$ cat src/rtl/ahb3lite_pkg.sv
// ahb3lite_pkg
// Shared AHB3-Lite encodings (HTRANS, HSIZE, HRESP) used by all slaves on the bus.
package ahb3lite_pkg;
   localparam logic [1:0] HTRANS_IDLE   = 2'b00;
   localparam logic [1:0] HTRANS_BUSY   = 2'b01;
   localparam logic [1:0] HTRANS_NONSEQ = 2'b10;
   localparam logic [1:0] HTRANS_SEQ    = 2'b11;

   localparam logic [2:0] HSIZE_BYTE  = 3'b000;
   localparam logic [2:0] HSIZE_HWORD = 3'b001;
   localparam logic [2:0] HSIZE_WORD  = 3'b010;

   localparam logic HRESP_OKAY  = 1'b0;
   localparam logic HRESP_ERROR = 1'b1;
endpackage

$ cat src/rtl/ahb3lite_intc_pkg.sv
// ahb3lite_intc_pkg
// Register offsets, request struct and byte-lane helpers for ahb3lite_intc.
package ahb3lite_intc_pkg;
   import ahb3lite_pkg::*;

   localparam int OFS_W = 8;  // decoded offset bits; HSEL does the block decode
   localparam int ID_W  = 5;  // source IDs 1..31, 0 = none

   localparam logic [OFS_W-1:0] REG_PENDING   = 8'h00;
   localparam logic [OFS_W-1:0] REG_ENABLE    = 8'h04;
   localparam logic [OFS_W-1:0] REG_EDGE      = 8'h08;
   localparam logic [OFS_W-1:0] REG_THRESHOLD = 8'h0C;
   localparam logic [OFS_W-1:0] REG_CLAIM     = 8'h10;
   localparam logic [OFS_W-1:0] REG_PRIO_BASE = 8'h20;

   // registered write address phase
   typedef struct packed {
      logic             we;
      logic [OFS_W-1:0] ofs;
      logic [3:0]       be;
   } intc_req_t;

   function automatic logic [3:0] gen_be(input logic [2:0] hsize, input logic [1:0] a);
      case (hsize)
         HSIZE_BYTE:  gen_be = 4'b0001 << a;
         HSIZE_HWORD: gen_be = a[1] ? 4'b1100 : 4'b0011;
         default:     gen_be = 4'b1111;
      endcase
   endfunction

   function automatic logic [31:0] wr_merge(input logic [31:0] old, input logic [31:0] wdata,
                                            input logic [3:0] be);
      logic [31:0] m;
      m = {{8{be[3]}}, {8{be[2]}}, {8{be[1]}}, {8{be[0]}}};
      return (old & ~m) | (wdata & m);
   endfunction
endpackage

$ cat src/rtl/ahb3lite_intc_arbiter.sv
// ahb3lite_intc_arbiter
// Combinational picker: highest priority among eligible sources, lowest ID on a tie.
//   eligible_i  : per-source eligibility
//   prio_i      : per-source priority
//   best_id_o   : winning ID (source n -> n+1), 0 when nothing eligible
//   best_prio_o : priority of the winner, 0 when nothing eligible
module ahb3lite_intc_arbiter
   import ahb3lite_intc_pkg::*;
#(
   parameter int SOURCES   = 8,
   parameter int PRIO_BITS = 3
) (
   input  logic [SOURCES-1:0]                eligible_i,
   input  logic [SOURCES-1:0][PRIO_BITS-1:0] prio_i,
   output logic [ID_W-1:0]                   best_id_o,
   output logic [PRIO_BITS-1:0]              best_prio_o
);

   // Scan from the top ID down with >=, so an equal priority at a lower ID
   // replaces the current winner.
   always_comb begin
      best_id_o   = '0;
      best_prio_o = '0;
      for (int n = SOURCES - 1; n >= 0; n--) begin
         if (eligible_i[n] && (prio_i[n] >= best_prio_o)) begin
            best_id_o   = ID_W'(n + 1);
            best_prio_o = prio_i[n];
         end
      end
   end

endmodule

$ cat src/rtl/ahb3lite_intc.sv
// ahb3lite_intc
// AHB3-Lite interrupt controller: per-source gateway/pending/enable/priority,
// threshold, claim/complete register and a registered irq to the CPU.
//   HCLK, HRESETn        : clock, async active-low reset
//   HSEL..HREADY         : AHB3-Lite slave inputs
//   HRDATA, HREADYOUT,
//   HRESP                : AHB3-Lite slave outputs (zero wait state, always OKAY)
//   src                  : interrupt lines, synchronous to HCLK
//   irq                  : registered interrupt request
// Build option: AHB3LITE_INTC_EDGE_EN adds the EDGE register and edge gateways.
module ahb3lite_intc
   import ahb3lite_pkg::*;
   import ahb3lite_intc_pkg::*;
#(
   parameter int HADDR_SIZE = 32,
   parameter int HDATA_SIZE = 32,
   parameter int SOURCES    = 8,
   parameter int PRIO_BITS  = 3
) (
   input  logic                  HCLK,
   input  logic                  HRESETn,
   input  logic                  HSEL,
   input  logic [HADDR_SIZE-1:0] HADDR,
   input  logic [HDATA_SIZE-1:0] HWDATA,
   input  logic                  HWRITE,
   input  logic [2:0]            HSIZE,
   input  logic [2:0]            HBURST,
   input  logic [3:0]            HPROT,
   input  logic [1:0]            HTRANS,
   input  logic                  HREADY,
   output logic [HDATA_SIZE-1:0] HRDATA,
   output logic                  HREADYOUT,
   output logic                  HRESP,
   input  logic [SOURCES-1:0]    src,
   output logic                  irq
);

   intc_req_t                         req_q;
   logic                              acc, rd_acc, wr_commit, claim, complete;
   logic [OFS_W-1:0]                  rd_ofs;
   logic [SOURCES-1:0]                pending_q, pending_d, enable_q, enable_d;
   logic [SOURCES-1:0]                inservice_q, inservice_d;
   logic [SOURCES-1:0]                gw_set, claim_vec, cmp_vec, eligible;
   logic [SOURCES-1:0][PRIO_BITS-1:0] prio_q, prio_d;
   logic [PRIO_BITS-1:0]              thresh_q, thresh_d, best_prio_q, arb_prio;
   logic [ID_W-1:0]                   best_id_q, arb_id;
   logic                              irq_q;
   logic [31:0]                       rdata, edge_rd, hrdata_q;
   logic                              unused_ok;

   assign unused_ok = ^{HADDR[HADDR_SIZE-1:OFS_W], HBURST, HPROT, HTRANS[0]};

   // HTRANS[1] covers NONSEQ and SEQ
   assign acc       = HSEL & HREADY & HTRANS[1];
   assign rd_acc    = acc & ~HWRITE;
   assign rd_ofs    = {HADDR[OFS_W-1:2], 2'b00};
   assign wr_commit = req_q.we & HREADY;

   always_ff @(posedge HCLK or negedge HRESETn) begin
      if (!HRESETn) begin
         req_q <= '0;
      end else if (HREADY) begin
         req_q.we  <= acc & HWRITE;
         req_q.ofs <= rd_ofs;
         req_q.be  <= gen_be(HSIZE, HADDR[1:0]);
      end
   end

   // claim/complete decode
   assign claim     = rd_acc && (rd_ofs == REG_CLAIM) && (best_id_q != '0);
   assign claim_vec = claim ? (SOURCES'(1) << (best_id_q - 1'b1)) : '0;
   assign complete  = wr_commit && (req_q.ofs == REG_CLAIM) && (HWDATA != '0) &&
                      (HWDATA <= HDATA_SIZE'(SOURCES));
   assign cmp_vec   = complete ? (SOURCES'(1) << (HWDATA[ID_W-1:0] - 1'b1)) : '0;

   // software-visible register writes
   always_comb begin
      enable_d = enable_q;
      thresh_d = thresh_q;
      prio_d   = prio_q;
      if (wr_commit) begin
         if (req_q.ofs == REG_ENABLE)
            enable_d = SOURCES'(wr_merge(32'(enable_q), HWDATA, req_q.be));
         if (req_q.ofs == REG_THRESHOLD)
            thresh_d = PRIO_BITS'(wr_merge(32'(thresh_q), HWDATA, req_q.be));
         for (int n = 0; n < SOURCES; n++)
            if (req_q.ofs == REG_PRIO_BASE + OFS_W'(4 * n))
               prio_d[n] = PRIO_BITS'(wr_merge(32'(prio_q[n]), HWDATA, req_q.be));
      end
   end

   assign inservice_d = (inservice_q & ~cmp_vec) | claim_vec;

`ifdef AHB3LITE_INTC_EDGE_EN
   logic [SOURCES-1:0] edge_q, edge_d, src_q;

   assign edge_d = (wr_commit && req_q.ofs == REG_EDGE) ?
                   SOURCES'(wr_merge(32'(edge_q), HWDATA, req_q.be)) : edge_q;

   always_ff @(posedge HCLK or negedge HRESETn) begin
      if (!HRESETn) begin
         edge_q <= '0;
         src_q  <= '0;
      end else begin
         edge_q <= edge_d;
         src_q  <= src;
      end
   end

   // edge sources latch a rising edge even in service; level sources are held
   // off by the in-service bit, including one set by a claim this cycle
   assign gw_set  = (edge_q & src & ~src_q) | (~edge_q & src & ~inservice_d);
   assign edge_rd = 32'(edge_q);
`else
   assign gw_set  = src & ~inservice_d;
   assign edge_rd = '0;
`endif

   // gateway set wins over a same-cycle claim clear
   assign pending_d = (pending_q & ~claim_vec) | gw_set;

   // arbitrate on next-state so a claim drops its source at the same edge
   always_comb begin
      for (int n = 0; n < SOURCES; n++)
         eligible[n] = pending_d[n] & enable_d[n] & ~inservice_d[n] & (prio_d[n] > thresh_d);
   end

   ahb3lite_intc_arbiter #(
      .SOURCES   (SOURCES),
      .PRIO_BITS (PRIO_BITS)
   ) u_arb (
      .eligible_i  (eligible),
      .prio_i      (prio_d),
      .best_id_o   (arb_id),
      .best_prio_o (arb_prio)
   );

   always_comb begin
      rdata = '0;
      case (rd_ofs)
         REG_PENDING:   rdata = 32'(pending_q);
         REG_ENABLE:    rdata = 32'(enable_q);
         REG_EDGE:      rdata = edge_rd;
         REG_THRESHOLD: rdata = 32'(thresh_q);
         REG_CLAIM:     rdata = 32'(best_id_q);
         default:       ;
      endcase
      for (int n = 0; n < SOURCES; n++)
         if (rd_ofs == REG_PRIO_BASE + OFS_W'(4 * n)) rdata = 32'(prio_q[n]);
   end

   always_ff @(posedge HCLK or negedge HRESETn) begin
      if (!HRESETn) begin
         pending_q   <= '0;
         enable_q    <= '0;
         inservice_q <= '0;
         prio_q      <= '0;
         thresh_q    <= '0;
         best_id_q   <= '0;
         best_prio_q <= '0;
         irq_q       <= 1'b0;
         hrdata_q    <= '0;
      end else begin
         pending_q   <= pending_d;
         enable_q    <= enable_d;
         inservice_q <= inservice_d;
         prio_q      <= prio_d;
         thresh_q    <= thresh_d;
         best_id_q   <= arb_id;
         best_prio_q <= arb_prio;
         irq_q       <= (best_prio_q > thresh_q) && (best_id_q != '0);
         if (rd_acc) hrdata_q <= rdata;
      end
   end

   assign HRDATA    = HDATA_SIZE'(hrdata_q);
   assign HREADYOUT = 1'b1;
   assign HRESP     = HRESP_OKAY;
   assign irq       = irq_q;

endmodule

$ cat config.mk
export PLATFORM = ihp-sg13g2
export DESIGN_NAME = ahb3lite_intc
export DESIGN_NICKNAME = d
export VERILOG_FILES = /design/src/rtl/ahb3lite_pkg.sv /design/src/rtl/ahb3lite_intc_pkg.sv /design/src/rtl/ahb3lite_intc_arbiter.sv /design/src/rtl/ahb3lite_intc.sv
export SDC_FILE = /design/constraint.sdc
export NUM_CORES = 1
export LEC_CHECK = 0
export BUFFER_PORTS_ARGS = -buffer_cell sg13g2_buf_2
export CELL_PAD_IN_SITES_DETAIL_PLACEMENT = 0
export CELL_PAD_IN_SITES_GLOBAL_PLACEMENT = 2
export CORE_ASPECT_RATIO = 0.6
export CORE_MARGIN = 20
export CORE_UTILIZATION = 32
export DETAILED_ROUTE_END_ITERATION = 8
export PLACE_DENSITY = 0.86
export SYNTH_ARGS = -nofsm -noshare
export SYNTH_HDL_FRONTEND = slang
export SYNTH_HIERARCHICAL = 1
export SYNTH_SLANG_ARGS = --single-unit
export TNS_END_PERCENT = 30
$ cat constraint.sdc
create_clock -name HCLK -period 3 [get_ports HCLK]
set_clock_uncertainty 0.05 [all_clocks]
set_input_delay 0 -clock HCLK [delete_from_list [all_inputs] [get_ports HCLK]]
set_output_delay 0 -clock HCLK [all_outputs]
set_load 0.1 [all_outputs]
$ cat ihp-sg13g2_excerpts/config.mk
# From ihp-sg13g2/config.mk (excerpt)
# A value set with ?= is a default, which the design's own settings replace.
export DONT_USE_CELLS += \
sg13g2_lgcp_1 \
sg13g2_sighold \
sg13g2_slgcp_1 \
sg13g2_dfrbp_2
export CORE_MARGIN ?= 17.5
export PLACE_DENSITY ?= 0.65
export MIN_ROUTING_LAYER    ?= Metal2
export MAX_ROUTING_LAYER    ?= Metal5
$ cat ihp-sg13g2_excerpts/tech.lef
# From ihp-sg13g2/lef/sg13g2_tech.lef (excerpt)
LAYER Metal1
  TYPE ROUTING ;
  DIRECTION HORIZONTAL ;
  PITCH 0.42 ;
  WIDTH 0.16 ;
END Metal1
LAYER Metal2
  TYPE ROUTING ;
  DIRECTION VERTICAL ;
  PITCH 0.48 ;
  WIDTH 0.20 ;
END Metal2
LAYER Metal3
  TYPE ROUTING ;
  DIRECTION HORIZONTAL ;
  PITCH 0.42 ;
  WIDTH 0.20 ;
END Metal3
LAYER Metal4
  TYPE ROUTING ;
  DIRECTION VERTICAL ;
  PITCH 0.48 ;
  WIDTH 0.20 ;
END Metal4
LAYER Metal5
  TYPE ROUTING ;
  DIRECTION HORIZONTAL ;
  PITCH 0.42 ;
  WIDTH 0.20 ;
END Metal5
# From ihp-sg13g2/lef/sg13g2_stdcell.lef (excerpt)
SITE CoreSite
  CLASS CORE ;
  SIZE 0.48 BY 3.78 ;
END CoreSite
$ cat ihp-sg13g2_excerpts/setRC.tcl
# From ihp-sg13g2/setRC.tcl (excerpt)
# Resistance in kohm and capacitance in pF, per um of wire. Final timing uses extracted values instead.
set_layer_rc -layer Metal2 -resistance 2.53519E-03 -capacitance 1.69121E-04
set_layer_rc -layer Metal3 -resistance 1.54329E-03 -capacitance 1.82832E-04
set_layer_rc -layer Metal4 -resistance 6.31424E-04 -capacitance 1.66454E-04
set_layer_rc -layer Metal5 -resistance 6.84051E-04 -capacitance 8.57431E-05
set_wire_rc -signal -resistance 2.07259E-03 -capacitance 1.73072E-04
set_wire_rc -clock -resistance 2.48603E-03 -capacitance 1.44812E-04
$ cat ihp-sg13g2_excerpts/cells.lib
/* An excerpt, not the whole library; the values are those that the flow read. Cells: for some kinds
   of gate, the type with the most instances after synthesis of the first run. It also covers part
   of the worst setup path after synthesis of the first run. Delay tables are given for some arcs of
   that path, cut to the rows and columns near its slews and loads. Of an arc's conditions, only
   those that set its delay on the path are kept. Other cells, attributes and tables are omitted. */
/* ihp-sg13g2/lib/sg13g2_stdcell_typ_1p20V_25C.lib */
library (sg13g2_stdcell_typ_1p20V_25C) {
  delay_model : table_lookup;
  capacitive_load_unit (1,pf);
  leakage_power_unit : "1pW";
  time_unit : "1ns";
  voltage_unit : "1V";
  nom_temperature : 25;
  nom_voltage : 1.2;
  operating_conditions (sg13g2_stdcell_typ_1p20V_25C) {
    process : 1;
    temperature : 25;
    voltage : 1.2;
  }
  lu_table_template (TIMING_DELAY_7x7ds1) {
    variable_1 : input_net_transition;
    variable_2 : total_output_net_capacitance;
  }
  cell (sg13g2_a21oi_1) {
    area : 9.072;
    cell_leakage_power : 114.477;
    pin (Y) {
      direction : "output";
      function : "!((A1*A2)+B1)";
      max_capacitance : 0.3;
    }
    pin (A1) {
      direction : "input";
      capacitance : 0.00301392;
    }
    pin (A2) {
      direction : "input";
      capacitance : 0.00304949;
    }
    pin (B1) {
      direction : "input";
      capacitance : 0.00287829;
    }
  }
  cell (sg13g2_a221oi_1) {
    area : 14.5152;
    pin (Y) {
      direction : "output";
      function : "!((A1*A2)+(B1*B2)+C1)";
      max_capacitance : 0.3;
      timing () {
        related_pin : "A1";
        timing_sense : negative_unate;
        timing_type : combinational;
        when : "(A2 * B1 * !B2 * !C1)";
        cell_rise (TIMING_DELAY_7x7ds1) {
          index_1 ("0.0186, 0.0966");
          index_2 ("0.001, 0.0234");
          values ( \
            "0.10679, 0.30735", \
            "0.135137, 0.3378" \
          );
        }
      }
    }
    pin (A1) {
      direction : "input";
      capacitance : 0.00296655;
    }
    pin (A2) {
      direction : "input";
      capacitance : 0.00300247;
    }
    pin (B1) {
      direction : "input";
      capacitance : 0.00292453;
    }
    pin (B2) {
      direction : "input";
      capacitance : 0.00302059;
    }
    pin (C1) {
      direction : "input";
      capacitance : 0.0028559;
    }
  }
  cell (sg13g2_and2_1) {
    area : 9.072;
    pin (X) {
      direction : "output";
      function : "(A*B)";
      max_capacitance : 0.3;
      timing () {
        related_pin : "B";
        timing_sense : positive_unate;
        timing_type : combinational;
        cell_rise (TIMING_DELAY_7x7ds1) {
          index_1 ("0.174, 0.3294, 0.6408");
          index_2 ("0.001, 0.0234");
          values ( \
            "0.12286, 0.19369", \
            "0.153264, 0.226618", \
            "0.194895, 0.275986" \
          );
        }
      }
    }
    pin (A) {
      direction : "input";
      capacitance : 0.00254256;
    }
    pin (B) {
      direction : "input";
      capacitance : 0.00253612;
    }
  }
  cell (sg13g2_buf_1) {
    area : 7.2576;
    cell_leakage_power : 110.317;
    pin (X) {
      direction : "output";
      function : "A";
      max_capacitance : 0.3;
    }
    pin (A) {
      direction : "input";
      capacitance : 0.00226339;
    }
  }
  cell (sg13g2_buf_8) {
    area : 23.5872;
    pin (X) {
      direction : "output";
      function : "A";
      max_capacitance : 2.4;
      timing () {
        related_pin : "A";
        timing_sense : positive_unate;
        timing_type : combinational;
        cell_fall (TIMING_DELAY_7x7ds1) {
          index_1 ("0.0186, 0.0966");
          index_2 ("0.001, 0.1872");
          values ( \
            "0.0630408, 0.128584", \
            "0.100198, 0.166951" \
          );
        }
      }
    }
    pin (A) {
      direction : "input";
      capacitance : 0.00856578;
    }
  }
  cell (sg13g2_dfrbpq_1) {
    area : 48.9888;
    cell_leakage_power : 510.516;
    pin (Q) {
      direction : "output";
      function : "IQ";
      max_capacitance : 0.3;
      timing () {
        related_pin : "CLK";
        timing_sense : non_unate;
        timing_type : rising_edge;
        cell_fall (TIMING_DELAY_7x7ds1) {
          index_1 ("0.0186, 0.0966");
          index_2 ("0.001, 0.0234");
          values ( \
            "0.154285, 0.209118", \
            "0.191894, 0.246853" \
          );
        }
      }
    }
    pin (CLK) {
      direction : "input";
      capacitance : 0.00276968;
    }
    pin (D) {
      direction : "input";
      capacitance : 0.00141962;
    }
    pin (RESET_B) {
      direction : "input";
      capacitance : 0.00508666;
    }
    ff (IQ,IQN) {
      clear : "RESET_B'";
      clocked_on : "CLK";
      next_state : "D";
    }
  }
  cell (sg13g2_nand2_1) {
    area : 7.2576;
    cell_leakage_power : 81.2456;
    pin (Y) {
      direction : "output";
      function : "!(A*B)";
      max_capacitance : 0.3;
    }
    pin (A) {
      direction : "input";
      capacitance : 0.00288593;
    }
    pin (B) {
      direction : "input";
      capacitance : 0.00297812;
    }
  }
  cell (sg13g2_nor4_2) {
    area : 21.7728;
    pin (Y) {
      direction : "output";
      function : "!(A+B+C+D)";
      max_capacitance : 0.6;
      timing () {
        related_pin : "B";
        timing_sense : negative_unate;
        timing_type : combinational;
        cell_rise (TIMING_DELAY_7x7ds1) {
          index_1 ("0.0186, 0.0966, 0.174");
          index_2 ("0.001, 0.0468");
          values ( \
            "0.106402, 0.381209", \
            "0.131772, 0.407908", \
            "0.148284, 0.429142" \
          );
        }
      }
    }
    pin (A) {
      direction : "input";
      capacitance : 0.00575888;
    }
    pin (B) {
      direction : "input";
      capacitance : 0.00571716;
    }
    pin (C) {
      direction : "input";
      capacitance : 0.00567206;
    }
    pin (D) {
      direction : "input";
      capacitance : 0.00553397;
    }
  }
  cell (sg13g2_o21ai_1) {
    area : 9.072;
    cell_leakage_power : 126.64;
    pin (Y) {
      direction : "output";
      function : "!((A1+A2)*B1)";
      max_capacitance : 0.3;
    }
    pin (A1) {
      direction : "input";
      capacitance : 0.00337155;
    }
    pin (A2) {
      direction : "input";
      capacitance : 0.0033406;
    }
    pin (B1) {
      direction : "input";
      capacitance : 0.00320963;
    }
  }
}
# Word-level counts from Yosys, hierarchy flattened
# Cells that the tools add are included.
[classes]
add_sub_neg = 2
order_cmp = 17
n_eq_ne = 23
shifts = 3
n_mux = 42
bitwise = 68
reduce_logical = 17
[ops]
columns = ["cell", "count"]
rows = [
  ["$mux 32", 8],
  ["$eq 6x4->1 const B", 16],
  ["$mux 3", 18],
  ["$and 8x8->8", 5],
  ["$mux 5", 7],
  ["$le 32x4->1 const B", 1],
  ["$mux 8", 4],
  ["$not 8->8", 4],
  ["$pmux 8 s4", 1],
  ["$reduce_bool 32->1", 1],
  ["$and 1x1->1", 29],
  ["$and 3x3->3", 9],
  ["$gt 3x3->1", 9],
  ["$or 3x3->3", 9],
  ["$mux 24", 1],
  ["$or 8x8->8", 3],
  ["$ge 3x3->1", 7],
  ["$shl 1x5->8 const A", 2],
  ["$logic_and 1x1->1", 13],
  ["$eq 6x1->1 const B", 2],
  ["$eq 6x2->1 const B", 2],
  ["$eq 6x3->1 const B", 2],
  ["$sub 5x1->5 const B", 2],
  ["$not 1->1", 9],
  ["8 further kinds", 8],
]
[word_totals]
register_bits = 100
wordCells = 191

# Depth between registers and ports, before layout
# Gate-level depths: netlist of the first run.
[depth]
ltp_word = 36
ltp_mapped = 23
depth_no_buf = 18

# By module
# Netlist of the first run, hierarchy kept.
[by_module_without_submodules]
columns = ["mod", "n_inst", "cells_per_inst", "area_each_um2", "seq_area_each_um2"]
rows = [
  ["ahb3lite_intc", 1, 476, 8029.9, 3723.1],
  ["ahb3lite_intc_arbiter", 1, 194, 1832.3, 0.0],
]

# Least setup slack after synthesis of the first run
# OpenSTA, ideal clock, no wires.
[synth_path]
path_type = "register to register"
from = "reg req_q[10] (netlist name)"
to = "reg best_prio_q[0]"
setup_time_ns = 0.122
arrival_ns = 3.101
required_ns = 2.828
setup_slack_ns = -0.273
stages_incl_launch_ff = 21
synth_period_minus_slack_ns = 3.273
cell_sequence = "dfrbpq_1 or2_1 buf_4 nor4_2 and2_1 mux2_2 buf_8 a221oi_1 o21ai_1 a21oi_1 a22oi_1 buf_4 o21ai_1 and3_1 nand4_1 a22oi_1 o21ai_1 a221oi_1 o21ai_1 a221oi_1 mux2_1"
[synth_between]
word_cells_on_any_way = 96
classes_between = "order compare: 15; eq/ne: 11; mux: 22; bitwise: 38; reduce/logical: 10"
[synth_lines]
columns = ["element", "line", "source"]
rows = [
  ["start: declaration", "ahb3lite_intc.sv:38", "intc_req_t req_q;"],
  ["$eq 6x2->1 (*)", "ahb3lite_intc.sv:84", "if (req_q.ofs == REG_THRESHOLD)"],
  ["$mux 3 (*)", "ahb3lite_intc.sv:84", ""],
  ["$mux 3 (*)", "ahb3lite_intc.sv:81", "if (wr_commit) begin"],
  ["named net thresh_d[1]", "ahb3lite_intc.sv:45", "logic [PRIO_BITS-1:0] thresh_q, thresh_d, best_prio_q, arb_prio;"],
  ["$gt 3x3->1 (*)", "ahb3lite_intc.sv:125", "eligible[n] = pending_d[n] & enable_d[n] & ~inservice_d[n] & (prio_d[n] > thresh_d);"],
  ["$and 1x1->1 (*)", "ahb3lite_intc.sv:125", ""],
  ["named net eligible[6]", "ahb3lite_intc.sv:43", "logic [SOURCES-1:0] gw_set, claim_vec, cmp_vec, eligible;"],
  ["$logic_and 1x1->1 (*)", "ahb3lite_intc_arbiter.sv:25", "if (eligible_i[n] && (prio_i[n] >= best_prio_o)) begin"],
  ["[12 not listed]", "n/a", ""],
  ["$mux 3 (*)", "ahb3lite_intc_arbiter.sv:25", ""],
  ["$ge 3x3->1", "ahb3lite_intc_arbiter.sv:25", ""],
  ["$logic_and 1x1->1", "ahb3lite_intc_arbiter.sv:25", ""],
  ["$mux 3 (*)", "ahb3lite_intc_arbiter.sv:25", ""],
  ["$ge 3x3->1", "ahb3lite_intc_arbiter.sv:25", ""],
  ["$logic_and 1x1->1", "ahb3lite_intc_arbiter.sv:25", ""],
  ["$mux 3 (*)", "ahb3lite_intc_arbiter.sv:25", ""],
  ["named net arb_prio[0]", "ahb3lite_intc.sv:45", ""],
  ["end signal: assignment", "ahb3lite_intc.sv:170", "best_prio_q <= arb_prio;"],
  ["end: declaration", "ahb3lite_intc.sv:45", ""],
]
# The timed path passes the listed nets; every way through them passes the cells marked *.
# A chain may end at the register's enable or synchronous reset.

# Worst setup path after layout of the first run
[layout_path]
from = "reg req_q[10] (netlist name)"
to = "reg best_prio_q[1]"
[layout_between]
word_cells_on_any_way = 96
classes_between = "order compare: 15; eq/ne: 11; mux: 22; bitwise: 38; reduce/logical: 10"
[layout_lines]
columns = ["element", "line", "source"]
rows = [
  ["$eq 6x3->1", "ahb3lite_intc.sv:72", "assign complete = wr_commit && (req_q.ofs == REG_CLAIM) && (HWDATA != '0) &&"],
  ["$logic_and 1x1->1 (3 in series)", "ahb3lite_intc.sv:72", ""],
  ["$mux 8", "ahb3lite_intc.sv:74", "assign cmp_vec = complete ? (SOURCES'(1) << (HWDATA[ID_W-1:0] - 1'b1)) : '0;"],
  ["$not 8->8", "ahb3lite_intc.sv:92", "assign inservice_d = (inservice_q & ~cmp_vec) | claim_vec;"],
  ["$and 8x8->8", "ahb3lite_intc.sv:92", ""],
  ["$or 8x8->8", "ahb3lite_intc.sv:92", ""],
  ["$not 8->8", "ahb3lite_intc.sv:115", "assign gw_set = src & ~inservice_d;"],
  ["$and 8x8->8", "ahb3lite_intc.sv:115", ""],
  ["[4 not listed]", "n/a", ""],
  ["named net eligible[5]", "ahb3lite_intc.sv:43", ""],
  ["[10 not listed]", "n/a", ""],
  ["$mux 3 (*)", "ahb3lite_intc_arbiter.sv:25", ""],
  ["$ge 3x3->1", "ahb3lite_intc_arbiter.sv:25", ""],
  ["$logic_and 1x1->1", "ahb3lite_intc_arbiter.sv:25", ""],
  ["$mux 3 (*)", "ahb3lite_intc_arbiter.sv:25", ""],
  ["$ge 3x3->1", "ahb3lite_intc_arbiter.sv:25", ""],
  ["$logic_and 1x1->1", "ahb3lite_intc_arbiter.sv:25", ""],
  ["$mux 3 (*)", "ahb3lite_intc_arbiter.sv:25", ""],
  ["named net arb_prio[1]", "ahb3lite_intc.sv:45", ""],
]
# Marks and branches as above.

# The excerpt's cells in the synthesized netlist of the first run
[synth_cell_usage]
columns = ["lib_cell", "count", "total_area_um2"]
rows = [
  ["dfrbpq_1", 76, 3723.1],
  ["o21ai_1", 63, 571.5],
  ["nand2_1", 56, 406.4],
  ["a21oi_1", 49, 444.5],
  ["buf_1", 47, 341.1],
  ["and2_1", 31, 281.2],
  ["a221oi_1", 16, 232.2],
  ["nor4_2", 8, 174.2],
  ["buf_8", 5, 117.9],
  ["other types (29)", 319, 3569.9],
  ["all cells", 670, 9862.2],
]

# Cell delays on the worst setup path before layout of the first run
# OpenSTA, ideal clock, no wires.
[synth_path_start]
path_type = "register to register"
launch_clock_arrival_ns = 0.0000
[synth_arcs]
columns = ["lib_cell", "arc", "edges", "in_slew_ns", "output_load_pF", "cell_delay_ns", "out_arrival_ns"]
rows = [
  ["dfrbpq_1", "CLK->Q", "rise->fall", 0.0000, 0.0052, 0.1556, 0.1556],
  ["or2_1", "A->X", "fall->fall", 0.0266, 0.0036, 0.1031, 0.2587],
  ["buf_4", "A->X", "fall->fall", 0.0296, 0.0167, 0.0787, 0.3374],
  ["nor4_2", "B->Y", "fall->rise", 0.0282, 0.0224, 0.2377, 0.5751],
  ["and2_1", "B->X", "rise->rise", 0.2464, 0.0142, 0.1796, 0.7547],
  ["mux2_2", "S->X", "rise->fall", 0.0736, 0.0084, 0.1963, 0.9510],
  ["buf_8", "A->X", "fall->fall", 0.0451, 0.0260, 0.0846, 1.0355],
  ["a221oi_1", "A1->Y", "fall->rise", 0.0262, 0.0066, 0.1600, 1.1955],
  ["o21ai_1", "A2->Y", "rise->fall", 0.1524, 0.0030, 0.0823, 1.2778],
  ["a21oi_1", "A2->Y", "fall->rise", 0.0505, 0.0167, 0.1601, 1.4379],
  ["a22oi_1", "B2->Y", "rise->fall", 0.1676, 0.0067, 0.1062, 1.5441],
  ["buf_4", "A->X", "fall->fall", 0.0944, 0.0276, 0.1175, 1.6616],
  ["o21ai_1", "A2->Y", "fall->rise", 0.0379, 0.0057, 0.0990, 1.7606],
  ["and3_1", "A->X", "rise->rise", 0.0974, 0.0062, 0.1398, 1.9004],
  ["nand4_1", "C->Y", "rise->fall", 0.0458, 0.0115, 0.1721, 2.0725],
  ["a22oi_1", "A1->Y", "fall->rise", 0.1834, 0.0095, 0.1569, 2.2294],
  ["o21ai_1", "A2->Y", "rise->fall", 0.1248, 0.0060, 0.0920, 2.3214],
  ["a221oi_1", "A2->Y", "fall->rise", 0.0635, 0.0065, 0.1850, 2.5064],
  ["o21ai_1", "A1->Y", "rise->fall", 0.1508, 0.0029, 0.0946, 2.6010],
  ["a221oi_1", "B1->Y", "fall->rise", 0.0524, 0.0200, 0.2781, 2.8792],
  ["mux2_1", "S->X", "rise->fall", 0.3150, 0.0014, 0.2222, 3.1014],
]
[synth_capture]
arrival_ns = 3.1014
required_ns = 2.8280
setup_slack_ns = -0.2734

==> results of run 1 <==
## flip-flops by register name, indices dropped and copies added (netlist names)
name,count
best_id_q,5
thresh_q,3
HRDATA,8
req_q,8
prio_q,24
irq,1
best_prio_q,3
pending_q,8
inservice_q,8
enable_q,8
## power by group
part	internal, mW	switching, mW	total, mW
Combinational	0.118	0.224	0.342
Clock	0.801	0.361	1.16
Sequential	1.40	0.0179	1.42
## through the flow
stage | instance area (um^2) | hold WS, ps | TNS, ps | setup slack [ps] | utilization [%]
2_1_floorplan | 10100 | 47.0 | -775 | -178 | -
3_3_place_gp | 11900 | 136 | -1420 | -299 | 39.6
3_5_place_dp | 11900 | 136 | -2050 | -396 | 39.6
4_1_cts | 13200 | 5.38 | -829 | -157 | 44.2
5_1_grt | 13300 | 14.5 | -2660 | -467 | 44.6
6_report | 13300 | 12.9 | -1260 | -226 | 44.6
## worst max-delay path, cell delays in order (launching register included)
cell and delay (ps):
sg13g2_dfrbpq_1 180, sg13g2_or2_1 140, sg13g2_nor4_2 90, sg13g2_buf_2 140, sg13g2_and2_2 120, sg13g2_mux2_2 210
sg13g2_buf_8 90, sg13g2_a221oi_1 200, sg13g2_o21ai_1 130, sg13g2_a21oi_2 100, sg13g2_a22oi_1 120, sg13g2_buf_2 110
sg13g2_nand2b_1 80, sg13g2_nor2_1 150, sg13g2_a22oi_1 130, sg13g2_a22oi_1 180, sg13g2_o21ai_1 130, sg13g2_a221oi_1 210
sg13g2_nor2_1 80, sg13g2_a221oi_1 150, sg13g2_buf_2 140, sg13g2_buf_1 80, sg13g2_nand2_1 50, sg13g2_o21ai_1 40
## worst max-delay path by stage
| stage | end | slack (ps) | cells after the start |
|---|---|---|---|
| after floorplan | best_prio_q[0]$_DFF_PN0_ | -180 | 19 |
| after global placement | best_id_q[3]$_DFF_PN0_ | -300 | 22 |
| after detailed placement | best_id_q[2]$_DFF_PN0_ | -400 | 21 |
| after CTS | best_id_q[2]$_DFF_PN0_ | -160 | 22 |
| after global routing | best_id_q[0]$_DFF_PN0_ | -470 | 21 |
| final | best_prio_q[1]$_DFF_PN0_ | -230 | 23 |
## repair_timing
action,4_1_cts,5_1_grt
gates resized for setup,21,14
pin swaps,32,32
setup endpoints to repair,6,6
setup buffers,21,11
hold buffers,22,0
hold endpoints to repair,20,0
## routing by layer
layer | vias to the layer above | share of wire, %
Metal5 | - | 0.070
Metal1 | 3090 | -
Metal2 | 2694 | 42
Metal3 | 109 | 56
Metal4 | 8 | 1.6
## layout make-up
cell class / instances / area [um^2]
inverters: 31 / 169
flip-flops and latches: 76 / 3730
clock buffers: 17 / 749
repair buffers: 352 / 3030
clock inverters: 4 / 21.8
tie cells: 27 / 196
fillers: 1834 / 16600
multi-input cells: 499 / 5450
## cells by family after synthesis
kind of cell    after synthesis  synth area share (%)
mux                          46                  9.09
flops                        76                  37.8
compound gates              170                  17.7
xor+xnor                      3                 0.442
buf+inv                      92                  7.73
other cells                   3                 0.221
simple gates                280                  27.1
## cell usage in the layout (no fill, tap or decap), types with 6 or more instances in the layout
cell type and count:
sg13g2_buf_4 7, sg13g2_tielo 26, sg13g2_nor4_1 10, sg13g2_a22oi_1 22
sg13g2_inv_1 35, sg13g2_or2_1 19, sg13g2_and2_1 27, sg13g2_o21ai_1 63
sg13g2_or4_1 6, sg13g2_nand4_1 18, sg13g2_nand3b_1 10, sg13g2_nor3_1 7
sg13g2_mux2_1 42, sg13g2_dfrbpq_1 74, sg13g2_nor2_1 29, sg13g2_nor2b_1 18
sg13g2_a21oi_2 13, sg13g2_a21o_1 17, sg13g2_nand3_1 29, sg13g2_buf_2 98
sg13g2_dlygate4sd3_1 22, sg13g2_and3_1 7, sg13g2_nand2_1 54, sg13g2_buf_1 222
sg13g2_nor4_2 9, sg13g2_nand2b_1 20, sg13g2_buf_16 16, sg13g2_a21oi_1 38
sg13g2_a221oi_1 16
==> out/summary.log, run 1 <==
qor: run_status.outcome finished, violations left
qor: run_status.violations fanout limit, setup timing
qor: worst_hold_path.hold_path_class input port to flip-flop
qor: layout.synthToLayoutAreaGrowth 35.3%
qor: cts.cts.path.max_buffers 2
qor: routing.wl_metal3 16.0 mm
qor: synth.synth_cell_types 38
qor: placed_design.routabilityCongestion 0.563
qor: cts.path_clk_slew 30 ps
qor: timing.hold_viol 0
qor: floorplan.effective_utilization_at_floorplan 33.0%
qor: critical_path.critPathMaxFanout 6
qor: global_route.global_route.usage.metal4 0%
qor: layout.num-nets-final 1093
qor: timing.min_period_over_period 108%
qor: synth.yosysWarnings 4
qor: global_route.globalRouteTotalUtil 7.91%
qor: routing.detailed_route_wire_length 28.5 mm
qor: routing.metal4_wirelength 465 um
qor: global_route.grt_overflow 0
qor: cts.cts-root-buf sg13g2_buf_8
qor: critical_path.rr_worst_depth 23
qor: routing.detailedRoute.firstPassIterationCount 5
qor: global_route.first_pass_grt_wire_length 42.2 mm
qor: global_route.first_global_vias 6237
qor: pwr.total_power 2.92 mW
qor: timing.rsz0062_at_grt yes
qor: cts.ctsHtreeMaxLevel 4
qor: pwr.pwr_density_cell 219 mW/mm^2
qor: layout.layout.cells.non_filler 1006
qor: synth.ys_seq_area_share 37.8%
qor: critical_path.crit_arrival 3350 ps
qor: routing.drt-vias-per-instance 5.87
qor: routing.drt_first_iter_violations 251
qor: critical_path.r2r-end best_prio_q[1]$_DFF_PN0_
qor: timing.maxSlewHeadroom 79.0%
qor: placed_design.place_hpwl 23.1 mm
qor: routing.vias 5901
qor: placed_design.port_buffers 65
qor: synth.post-synth-top-area-cell sg13g2_dfrbpq_1
qor: timing.pins_over_their_fanout_limit 1
qor: floorplan.ioPinCount 124
qor: routing.post_route_drc 0
qor: pwr.leakage 1110 nW
qor: synth.yosys_register_bits 76
qor: floorplan.area_of_the_placeable_core 0.0299 mm^2
qor: global_route.number_of_antenna_violations_at_the_first_check_in_global_routing 0
qor: critical_path.r2r_slack -230 ps
qor: synth.synth.cell_area 0.00986 mm^2
qor: floorplan.die-area 0.0469 mm^2
qor: global_route.gr_peak_layer Metal3
qor: synth.synth.avg_cell_area 14.7 um^2
qor: floorplan.die-height 176 um
qor: worst_hold_path.worstHoldEndpoint enable_q[4]$_DFF_PN0_
qor: global_route.use_metal2 14.7%
qor: cts.tritoncts done
qor: cts.skew_pair_late_insertion_delay 300 ps
qor: cts.cts_made_buffers 17
qor: layout.drive_gt1_share 16.0%
qor: floorplan.die_span_x 267 um
qor: timing.post-route-min-period 3230 ps
qor: synth.synth_cells 670
qor: critical_path.crit_start req_q[10]$_DFFE_PN0P_
qor: global_route.metal3_track_usage_gr 16.5%
qor: critical_path.cp_data_required_time 3120 ps
qor: run.maxCapViolations 0
qor: timing.finalSetupViolCount 6
qor: routing.drt-metal2-wl 12.1 mm
qor: critical_path.setup.worst_path.class flip-flop to flip-flop
qor: cts.cts_sinks 76
qor: timing.timing.fmax 0.310 GHz
qor: floorplan.rows 35
qor: critical_path.cp-end-kind flip-flop
qor: global_route.grt_max_degree 17
qor: critical_path.reg2reg_from req_q[10]$_DFFE_PN0P_
qor: timing.slew_violations 0
qor: placed_design.placedCellCount 932
qor: worst_hold_path.min_path_cells 3
qor: synth.yosysMostFrequentCell sg13g2_dfrbpq_1
qor: synth.synth_ff_type sg13g2_dfrbpq_1
qor: floorplan.tapcell.inserted 0
qor: synth.synth_top_cell_area_share 37.8%
qor: synth.synth_top_cells_by_count sg13g2_dfrbpq_1 (76), sg13g2_o21ai_1 (63), sg13g2_nand2_1 (56), sg13g2_a21oi_1 (49), sg13g2_buf_1 (47)
qor: timing.finalWorstSetupSlack -226 ps
qor: routing.drt-wirelength-per-cell 28.3 um
qor: synth.ys_top_cells_by_area sg13g2_dfrbpq_1 (38%), sg13g2_mux2_1 (7.7%), sg13g2_o21ai_1 (5.8%), sg13g2_a21oi_1 (4.5%), sg13g2_nand2_1 (4.1%)
qor: timing.tightest_pin_transition 525 ps
qor: layout.antenna_cells 0
qor: pwr.ir_worst_vdd 2.99 mV
qor: worst_hold_path.hold_path.startpoint HWDATA[4]
qor: routing.ant_nets 0
qor: critical_path.cp-start-kind flip-flop
No activity file was read; power rests on OpenSTA's default activity.
==> run 2: changes to the inputs <==
- SETUP_SLACK_MARGIN: not set -> 0.05
==> out/summary.log, run 2 (synthesis results as in run 1) <==
qor: run_status.outcome finished, violations left
qor: run_status.violations fanout limit, setup timing
qor: critical_path.reg2reg_from req_q[8]$_DFFE_PN0P_
qor: placed_design.pre_cts_slack -396 ps [unchanged]
qor: layout.largest_register prio_q
qor: routing.ant_nets 0 [unchanged]
qor: timing.fin_hold_ws 29.5 ps [+16.6 ps]
qor: timing.finalWorstSetupSlack -248 ps [-22.0 ps]
qor: placed_design.port_buffers 65 [unchanged]
qor: global_route.grt_overflow 0 [unchanged]
qor: timing.post-route-min-period 3250 ps [+22.0 ps]
qor: routing.vias 5862 [-0.66%]
qor: critical_path.rr_worst_depth 23 [unchanged]
qor: floorplan.area_of_the_placeable_core 0.0299 mm^2 [unchanged]
qor: global_route.grt_max_degree 17 [unchanged]
qor: routing.drt-metal2-wl 12.0 mm [-0.80%]
qor: routing.drt-vias-per-instance 5.85 [-0.26%]
qor: pwr.share_clk_of_total_power 39.8% [about the same]
qor: cts.cts-root-buf sg13g2_buf_8
qor: layout.final_design_area_no_fill 0.0133 mm^2 [-0.35%]
qor: timing.timing.fmax 0.308 GHz [-0.68%]
qor: floorplan.ioPinCount 124 [unchanged]
qor: placed_design.placed_cell_area 0.0119 mm^2 [unchanged]
qor: pwr.pwr_density_cell 220 mW/mm^2 [+0.25%]
qor: pwr.p_comb_share 11.7% [about the same]
qor: routing.wl_metal3 15.8 mm [-0.98%]
qor: floorplan.die-area 0.0469 mm^2 [unchanged]
qor: global_route.globalRouteTotalUtil 7.92% [+0.0081 points]
qor: timing.tightest_pin_transition 517 ps [-8.64 ps]
qor: layout.antenna_cells 0 [unchanged]
qor: layout.layout.cells.most_common_list sg13g2_buf_1 (223), sg13g2_buf_2 (92), sg13g2_dfrbpq_1 (74)
qor: pwr.internal_power 2.32 mW [about the same]
qor: routing.routed.top_layer Metal5
qor: pwr.total_switching_power 0.601 mW [-0.46%]
qor: timing.hold_viol 0 [unchanged]
qor: floorplan.rows 35 [unchanged]
qor: routing.drt_first_iter_violations 232 [-7.6%]
qor: floorplan.die_span_x 267 um [unchanged]
qor: cts.skew_pair_late_insertion_delay 290 ps [about the same]
qor: routing.detailed_route_wire_length 28.3 mm [-0.60%]
qor: layout.num-fill-cells 1830 [-0.22%]
qor: layout.multi_input_comb_area 0.00543 mm^2 [-0.27%]
qor: routing.metal4_wirelength 402 um [-14%]
qor: cts.cts_made_buffers 17 [unchanged]
qor: cts.path_clk_slew 30 ps [about the same]
qor: critical_path.r2r-end best_id_q[0]$_DFF_PN0_
qor: critical_path.cp_data_required_time 3120 ps [about the same]
qor: layout.layout.cells.most_common sg13g2_buf_1
qor: run.maxCapViolations 0 [unchanged]
qor: critical_path.r2r_slack -250 ps [-20 ps]
qor: layout.synthToLayoutAreaGrowth 34.8%
qor: floorplan.effective_utilization_at_floorplan 33.0% [unchanged]
qor: global_route.first_global_vias 6238 [+0.016%]
qor: global_route.number_of_antenna_violations_at_the_first_check_in_global_routing 0 [unchanged]
qor: timing.min_period_over_period 108% [+0.73 points]
qor: pwr.sequentialPowerShare 48.5% [about the same]
qor: pwr.leakage 1120 nW [+0.20%]
qor: cts.ctsHtreeMaxLevel 4 [unchanged]
qor: cts.cts_sinks 76 [unchanged]
qor: placed_design.place_hpwl 23.1 mm [unchanged]
qor: timing.finalSetupViolCount 6 [unchanged]
qor: global_route.first_pass_grt_wire_length 42.3 mm [+0.14%]
qor: routing.post_route_drc 0 [unchanged]
qor: cts.cts.path.max_buffers 2 [unchanged]
qor: timing.slew_violations 0 [unchanged]
qor: critical_path.cp-start-kind flip-flop
qor: timing.setup_tns -1260 ps [+4.79 ps]
qor: layout.drive_gt1_share 15.2% [-0.83 points]
qor: critical_path.crit_arrival 3370 ps [+20 ps]
qor: critical_path.critPathMaxFanout 6 [unchanged]
qor: layout.number_of_flip_flops_under_the_largest_register_name 24 [unchanged]
qor: routing.drt-wirelength-per-cell 28.3 um [-0.21%]
qor: timing.maxSlewHeadroom 79.4% [+0.34 points]
qor: floorplan.die-height 176 um [unchanged]
qor: floorplan.tapcell.inserted 0 [unchanged]
qor: pwr.ir_worst_vdd 2.99 mV [about the same]
qor: placed_design.routabilityCongestion 0.563 [unchanged]
qor: critical_path.crit_start req_q[8]$_DFFE_PN0P_
qor: layout.num-nets-final 1089 [-0.37%]
qor: layout.area.sequential 0.00373 mm^2 [unchanged]
qor: pwr.power.switching_fraction 20.6% [-0.075 points]
qor: critical_path.cp-end-kind flip-flop
qor: critical_path.setup.worst_path.class flip-flop to flip-flop
qor: worst_hold_path.hold_path_class input port to flip-flop
qor: timing.pins_over_their_fanout_limit 1 [unchanged]
qor: timing.rsz0062_at_grt yes
qor: routing.detailedRoute.firstPassIterationCount 4 [-1]
qor: cts.tritoncts done
qor: critical_path.endpoint best_id_q[0]$_DFF_PN0_
==> run 2: cell types whose count changed in the layout (fill, tap and decap cells not counted) <==
cell and delta:
sg13g2_buf_2 -6, sg13g2_buf_1 +1, sg13g2_and2_1 +2, sg13g2_a21oi_1 +2
sg13g2_buf_4 +1, sg13g2_a21oi_2 -2, sg13g2_and2_2 -2
==> run 2: power groups by stage <==
| stage | logic (mW) | clock network (mW) | registers (mW) |
|---|---|---|---|
| 6_report | 0.342 | 1.16 | 1.42 |
| 5_1_grt | 0.364 | 1.22 | 1.42 |
| 4_1_cts | 0.335 | 1.17 | 1.42 |
| 3_5_place_dp | 0.312 | 0 | 1.43 |
| 3_3_place_gp | 0.312 | 0 | 1.43 |
| 2_1_floorplan | 0.186 | 0 | 1.44 |
==> run 2: repair_timing <==
| action | 4_1_cts | 5_1_grt |
|---|---|---|
| hold endpoints to repair | 20 | 0 |
| gates resized for setup | 21 | 4 |
| setup endpoints to repair | 6 | 6 |
| hold buffers | 22 | 0 |
| setup buffers | 21 | 6 |
| pin swaps | 32 | 21 |
==> run 2: area by class of cell <==
cell class                      count  area share [%]
Multi-Input combinational cell    499            40.9
Sequential cell                    76            28.0
Timing Repair Buffer              348            22.6
Clock buffer                       17            5.64
Tie cell                           27            1.47
Inverter                           31            1.27
Clock inverter                      4           0.164
==> run 2: stage by stage <==
step	cells	utilization, %	power [mW]
after global routing	1002	44.4	3.00
after CTS	996	44.2	2.92
after floorplan	694	-	1.63
final	1002	44.4	2.92
after detailed placement	932	39.6	1.74
after global placement	932	39.6	1.74
==> run 2: metal layers <==
metal / up-vias / track usage (%)
Metal1: 3083 / -
Metal5: - / 0
Metal4: 7 / 0
Metal3: 77 / 16.6
Metal2: 2695 / 14.8
==> run 2: how the worst min path moves through the flow <==
stage,from,to,slack [ps],depth (start not counted)
detailed placement,HSIZE[1],req_q[0]$_DFFE_PN0P_,140,3
CTS,HWDATA[4],enable_q[4]$_DFF_PN0_,5,3
finish,HWDATA[4],enable_q[4]$_DFF_PN0_,30,3
floorplan,HRESETn,HRDATA[0]$_DFFE_PN0P_,50,0
global placement,HSIZE[1],req_q[0]$_DFFE_PN0P_,140,3
global route,HWDATA[4],enable_q[4]$_DFF_PN0_,10,3
==> run 2: worst max-delay path, stage by stage, from the launching register on <==
cell	delay, ps
sg13g2_dfrbpq_2	190
sg13g2_or2_1	120
sg13g2_nor4_2	120
sg13g2_buf_2	140
sg13g2_and2_2	120
sg13g2_mux2_2	210
sg13g2_buf_8	90
sg13g2_a221oi_1	200
sg13g2_o21ai_1	130
sg13g2_a21oi_2	100
sg13g2_buf_2	120
sg13g2_o21ai_1	90
sg13g2_a21o_1	130
sg13g2_and3_1	100
sg13g2_a221oi_1	160
sg13g2_buf_2	130
sg13g2_a221oi_1	100
sg13g2_or3_1	190
sg13g2_buf_1	80
sg13g2_buf_1	60
sg13g2_a21o_1	100
sg13g2_a21o_1	150
sg13g2_a21o_1	140
sg13g2_a21o_1	130
==> run 3: changes to the inputs <==
- CORE_UTILIZATION: 32 -> 39
- GPL_TIMING_DRIVEN: not set -> 1
- PLACE_DENSITY: 0.86 -> 0.95
- clock period: 3 -> 4 ns (I/O delays scaled with it)
==> out/summary.log, run 3 (synthesis results as in run 1) <==
qor: run_status.outcome finished, violations left
qor: run_status.violations fanout limit
qor: layout.number_of_flip_flops_under_the_largest_register_name 24 [unchanged]
qor: cts.cts-root-buf sg13g2_buf_8
qor: placed_design.routabilityCongestion 0.536 [-4.9%]
qor: critical_path.rr_worst_depth 24 [+4.3%]
qor: routing.drt-vias-per-instance 6.45 [+10%]
qor: timing.finalSetupViolCount 0 [-6]
qor: cts.cts_sinks 76 [unchanged]
qor: critical_path.r2r_slack 340 ps [+590 ps]
qor: critical_path.setup.worst_path.class flip-flop to flip-flop
qor: layout.antenna_cells 0 [unchanged]
qor: global_route.number_of_antenna_violations_at_the_first_check_in_global_routing 0 [unchanged]
qor: timing.timing.fmax 0.273 GHz [-11%]
qor: pwr.share_clk_of_total_power 40.1% [+0.3 points]
qor: routing.metal4_wirelength 660 um [+64%]
qor: placed_design.place_hpwl 21.5 mm [-7.3%]
qor: layout.multi_input_comb_area 0.00538 mm^2 [-1.0%]
qor: critical_path.cp-end-kind flip-flop
qor: critical_path.reg2reg_from req_q[10]$_DFFE_PN0P_
qor: critical_path.cp-start-kind flip-flop
qor: layout.drive_gt1_share 13.3% [-1.8 points]
qor: pwr.internal_power 1.72 mW [-26%]
qor: layout.layout.cells.most_common_list sg13g2_dfrbpq_1 (76), sg13g2_buf_2 (75), sg13g2_buf_1 (75)
qor: floorplan.rows 31 [-11%]
qor: critical_path.timing.critical_path.depth 24 [+4.3%]
qor: critical_path.path_delay_family compound AO/OA/AOI/OAI gates
qor: pwr.total_switching_power 0.438 mW [-27%]
qor: critical_path.crit_arrival 3770 ps [+400 ps]
qor: critical_path.worstPathBufferInverterCount 6 [unchanged]
qor: timing.slew_violations 0 [unchanged]
qor: layout.synthToLayoutAreaGrowth 20.8%
qor: floorplan.area_of_the_placeable_core 0.0240 mm^2 [-20%]
qor: pwr.power.switching_fraction 20.3% [-0.30 points]
qor: layout.layout.cells.most_common sg13g2_dfrbpq_1
qor: pwr.ir_worst_vdd 3.85 mV [+29%]
qor: layout.num-nets-final 919 [-16%]
qor: routing.detailedRoute.firstPassIterationCount 4 [unchanged]
qor: timing.hold_viol 0 [unchanged]
qor: floorplan.die_span_x 245 um [-8.0%]
qor: placed_design.port_buffers 65 [unchanged]
qor: timing.tightest_pin_transition 457 ps [-60.0 ps]
qor: global_route.globalRouteTotalUtil 8.58% [+0.66 points]
qor: floorplan.tapcell.inserted 0 [unchanged]
qor: cts.cts.path.max_buffers 2 [unchanged]
qor: routing.ant_nets 0 [unchanged]
qor: global_route.first_global_vias 5560 [-11%]
qor: global_route.grt_max_degree 17 [unchanged]
qor: timing.maxSlewHeadroom 81.8% [+2.4 points]
qor: floorplan.effective_utilization_at_floorplan 41.1% [+8.1 points]
qor: layout.largest_register prio_q
qor: pwr.sequentialPowerShare 49.3% [+0.8 points]
qor: placed_design.placed_cell_area 0.0106 mm^2 [-10%]
qor: critical_path.crit_start req_q[10]$_DFFE_PN0P_
qor: layout.final_design_area_no_fill 0.0119 mm^2 [-10%]
qor: pwr.pwr_density_cell 181 mW/mm^2 [-17%]
qor: global_route.first_pass_grt_wire_length 38.8 mm [-8.2%]
qor: global_route.grt_overflow 0 [unchanged]
qor: pwr.p_comb_share 10.6% [-1.1 points]
qor: timing.setup_tns 0 ps [+1260 ps]
qor: layout.final_util 49.6% [+5.2 points]
qor: routing.drt-wirelength-per-cell 31.2 um [+10%]
qor: floorplan.die-area 0.0400 mm^2 [-15%]
qor: routing.detailed_route_wire_length 26.0 mm [-8.4%]
qor: routing.wl_metal3 13.3 mm [-16%]
qor: worst_hold_path.hold_path_class input port to flip-flop
qor: floorplan.die-height 163 um [-7.3%]
qor: routing.drt-metal2-wl 11.7 mm [-2.2%]
qor: layout.num-fill-cells 1399 [-24%]
qor: cts.cts_made_buffers 17 [unchanged]
qor: critical_path.r2r-end best_prio_q[1]$_DFF_PN0_
qor: timing.pins_over_their_fanout_limit 1 [unchanged]
qor: layout.area.sequential 0.00372 mm^2 [about the same]
qor: critical_path.endpoint best_prio_q[1]$_DFF_PN0_
qor: pwr.leakage 826 nW [-26%]
qor: critical_path.cp_data_required_time 4120 ps [+1000 ps]
qor: critical_path.slowest_stage sg13g2_a221oi_1
qor: routing.vias 5369 [-8.4%]
qor: routing.post_route_drc 0 [unchanged]
qor: critical_path.critPathMaxFanout 6 [unchanged]
qor: cts.tritoncts done
qor: timing.post-route-min-period 3660 ps [+410 ps]
qor: run.maxCapViolations 0 [unchanged]
qor: critical_path.crit_top_cell sg13g2_o21ai_1
qor: cts.path_clk_slew 30 ps [about the same]
qor: cts.ctsHtreeMaxLevel 4 [unchanged]
qor: timing.rsz0062_at_grt no
qor: floorplan.ioPinCount 124 [unchanged]
qor: critical_path.cp_cell_sequence or2_1, nor4_2, buf_1, and2_1, mux2_2, buf_1, a221oi_1, o21ai_1, a21oi_1, a22oi_1, a21o_1, nand2_1, nand4_1, buf_2, a21oi_1, buf_2, o21ai_1, a221oi_1, o21ai_1, a221oi_1, buf_2, buf_1, nand2_1, o21ai_1
qor: routing.drt_first_iter_violations 339 [+46%]
qor: cts.skew_pair_late_insertion_delay 300 ps [about the same]
qor: critical_path.cpPeakStageDelay 260 ps [+50 ps]
qor: timing.min_period_over_period 91.5% [-17 points]
## run 3: changes by cell type in the layout (fill, tap and decap cells not counted), sizes merged
cell,delta
buf,-175
dlygate4sd3,+5
## run 3: layout make-up
type,instances,share of cell area (%)
tie,27,1.64
timing repair buffer,178,14.1
clock buffer,17,6.29
sequential,76,31.2
clock inverter,4,0.183
multi-input combinational,499,45.1
inverter,31,1.42
## run 3: layer usage
layer   global-route usage [%]  up-vias  part of all wire (%)
Metal1                       -     2728                     -
Metal5                   0.350        -                   1.1
Metal4                  0.0449       10                   2.5
Metal2                    17.9     2481                    45
Metal3                    16.1      150                    51
## run 3: how the worst min path moves through the flow
stage               startpoint                     to  slack [ps]  depth (start not counted)
floorplan              HRESETn  HRDATA[0]$_DFFE_PN0P_          50                          0
finish                    HSEL  HRDATA[0]$_DFFE_PN0P_          40                          4
global placement          HSEL  req_q[12]$_DFFE_PN0P_         140                          3
global route              HSEL  HRDATA[0]$_DFFE_PN0P_          70                          4
CTS                       HSEL  HRDATA[0]$_DFFE_PN0P_          30                          4
detailed placement    HSIZE[1]   req_q[0]$_DFFE_PN0P_         140                          3
## run 3: tightest hold or removal path: cells and delay by family
family	cells	cell delay, ps
compound gates	1	70
buf+inv	2	170
simple gates	1	110
## run 3: timing repair
action                                 in CTS  in global routing
setup buffers                               0                  6
endpoints found under the hold margin      27                  0
hold buffers                               27                  0
resized for setup                           0                  7
setup endpoints to repair                   0                  6
## run 3: power groups by stage
stage	clock, mW	sequential [mW]	combinational, mW
after floorplan	0	1.08	0.139
after global placement	0	1.07	0.202
after detailed placement	0	1.07	0.207
after CTS	0.873	1.06	0.224
after global routing	0.906	1.07	0.243
final	0.868	1.07	0.228
## run 3: per-stage QoR
stage	std cells	hold WS (ps)	worst slack (ps)	power, mW
global placement	778	137	371	1.28
floorplan	694	47.0	727	1.22
CTS	826	31.1	255	2.16
detailed placement	778	139	297	1.28
global route	832	65.4	56.4	2.22
finish	832	43.9	341	2.16
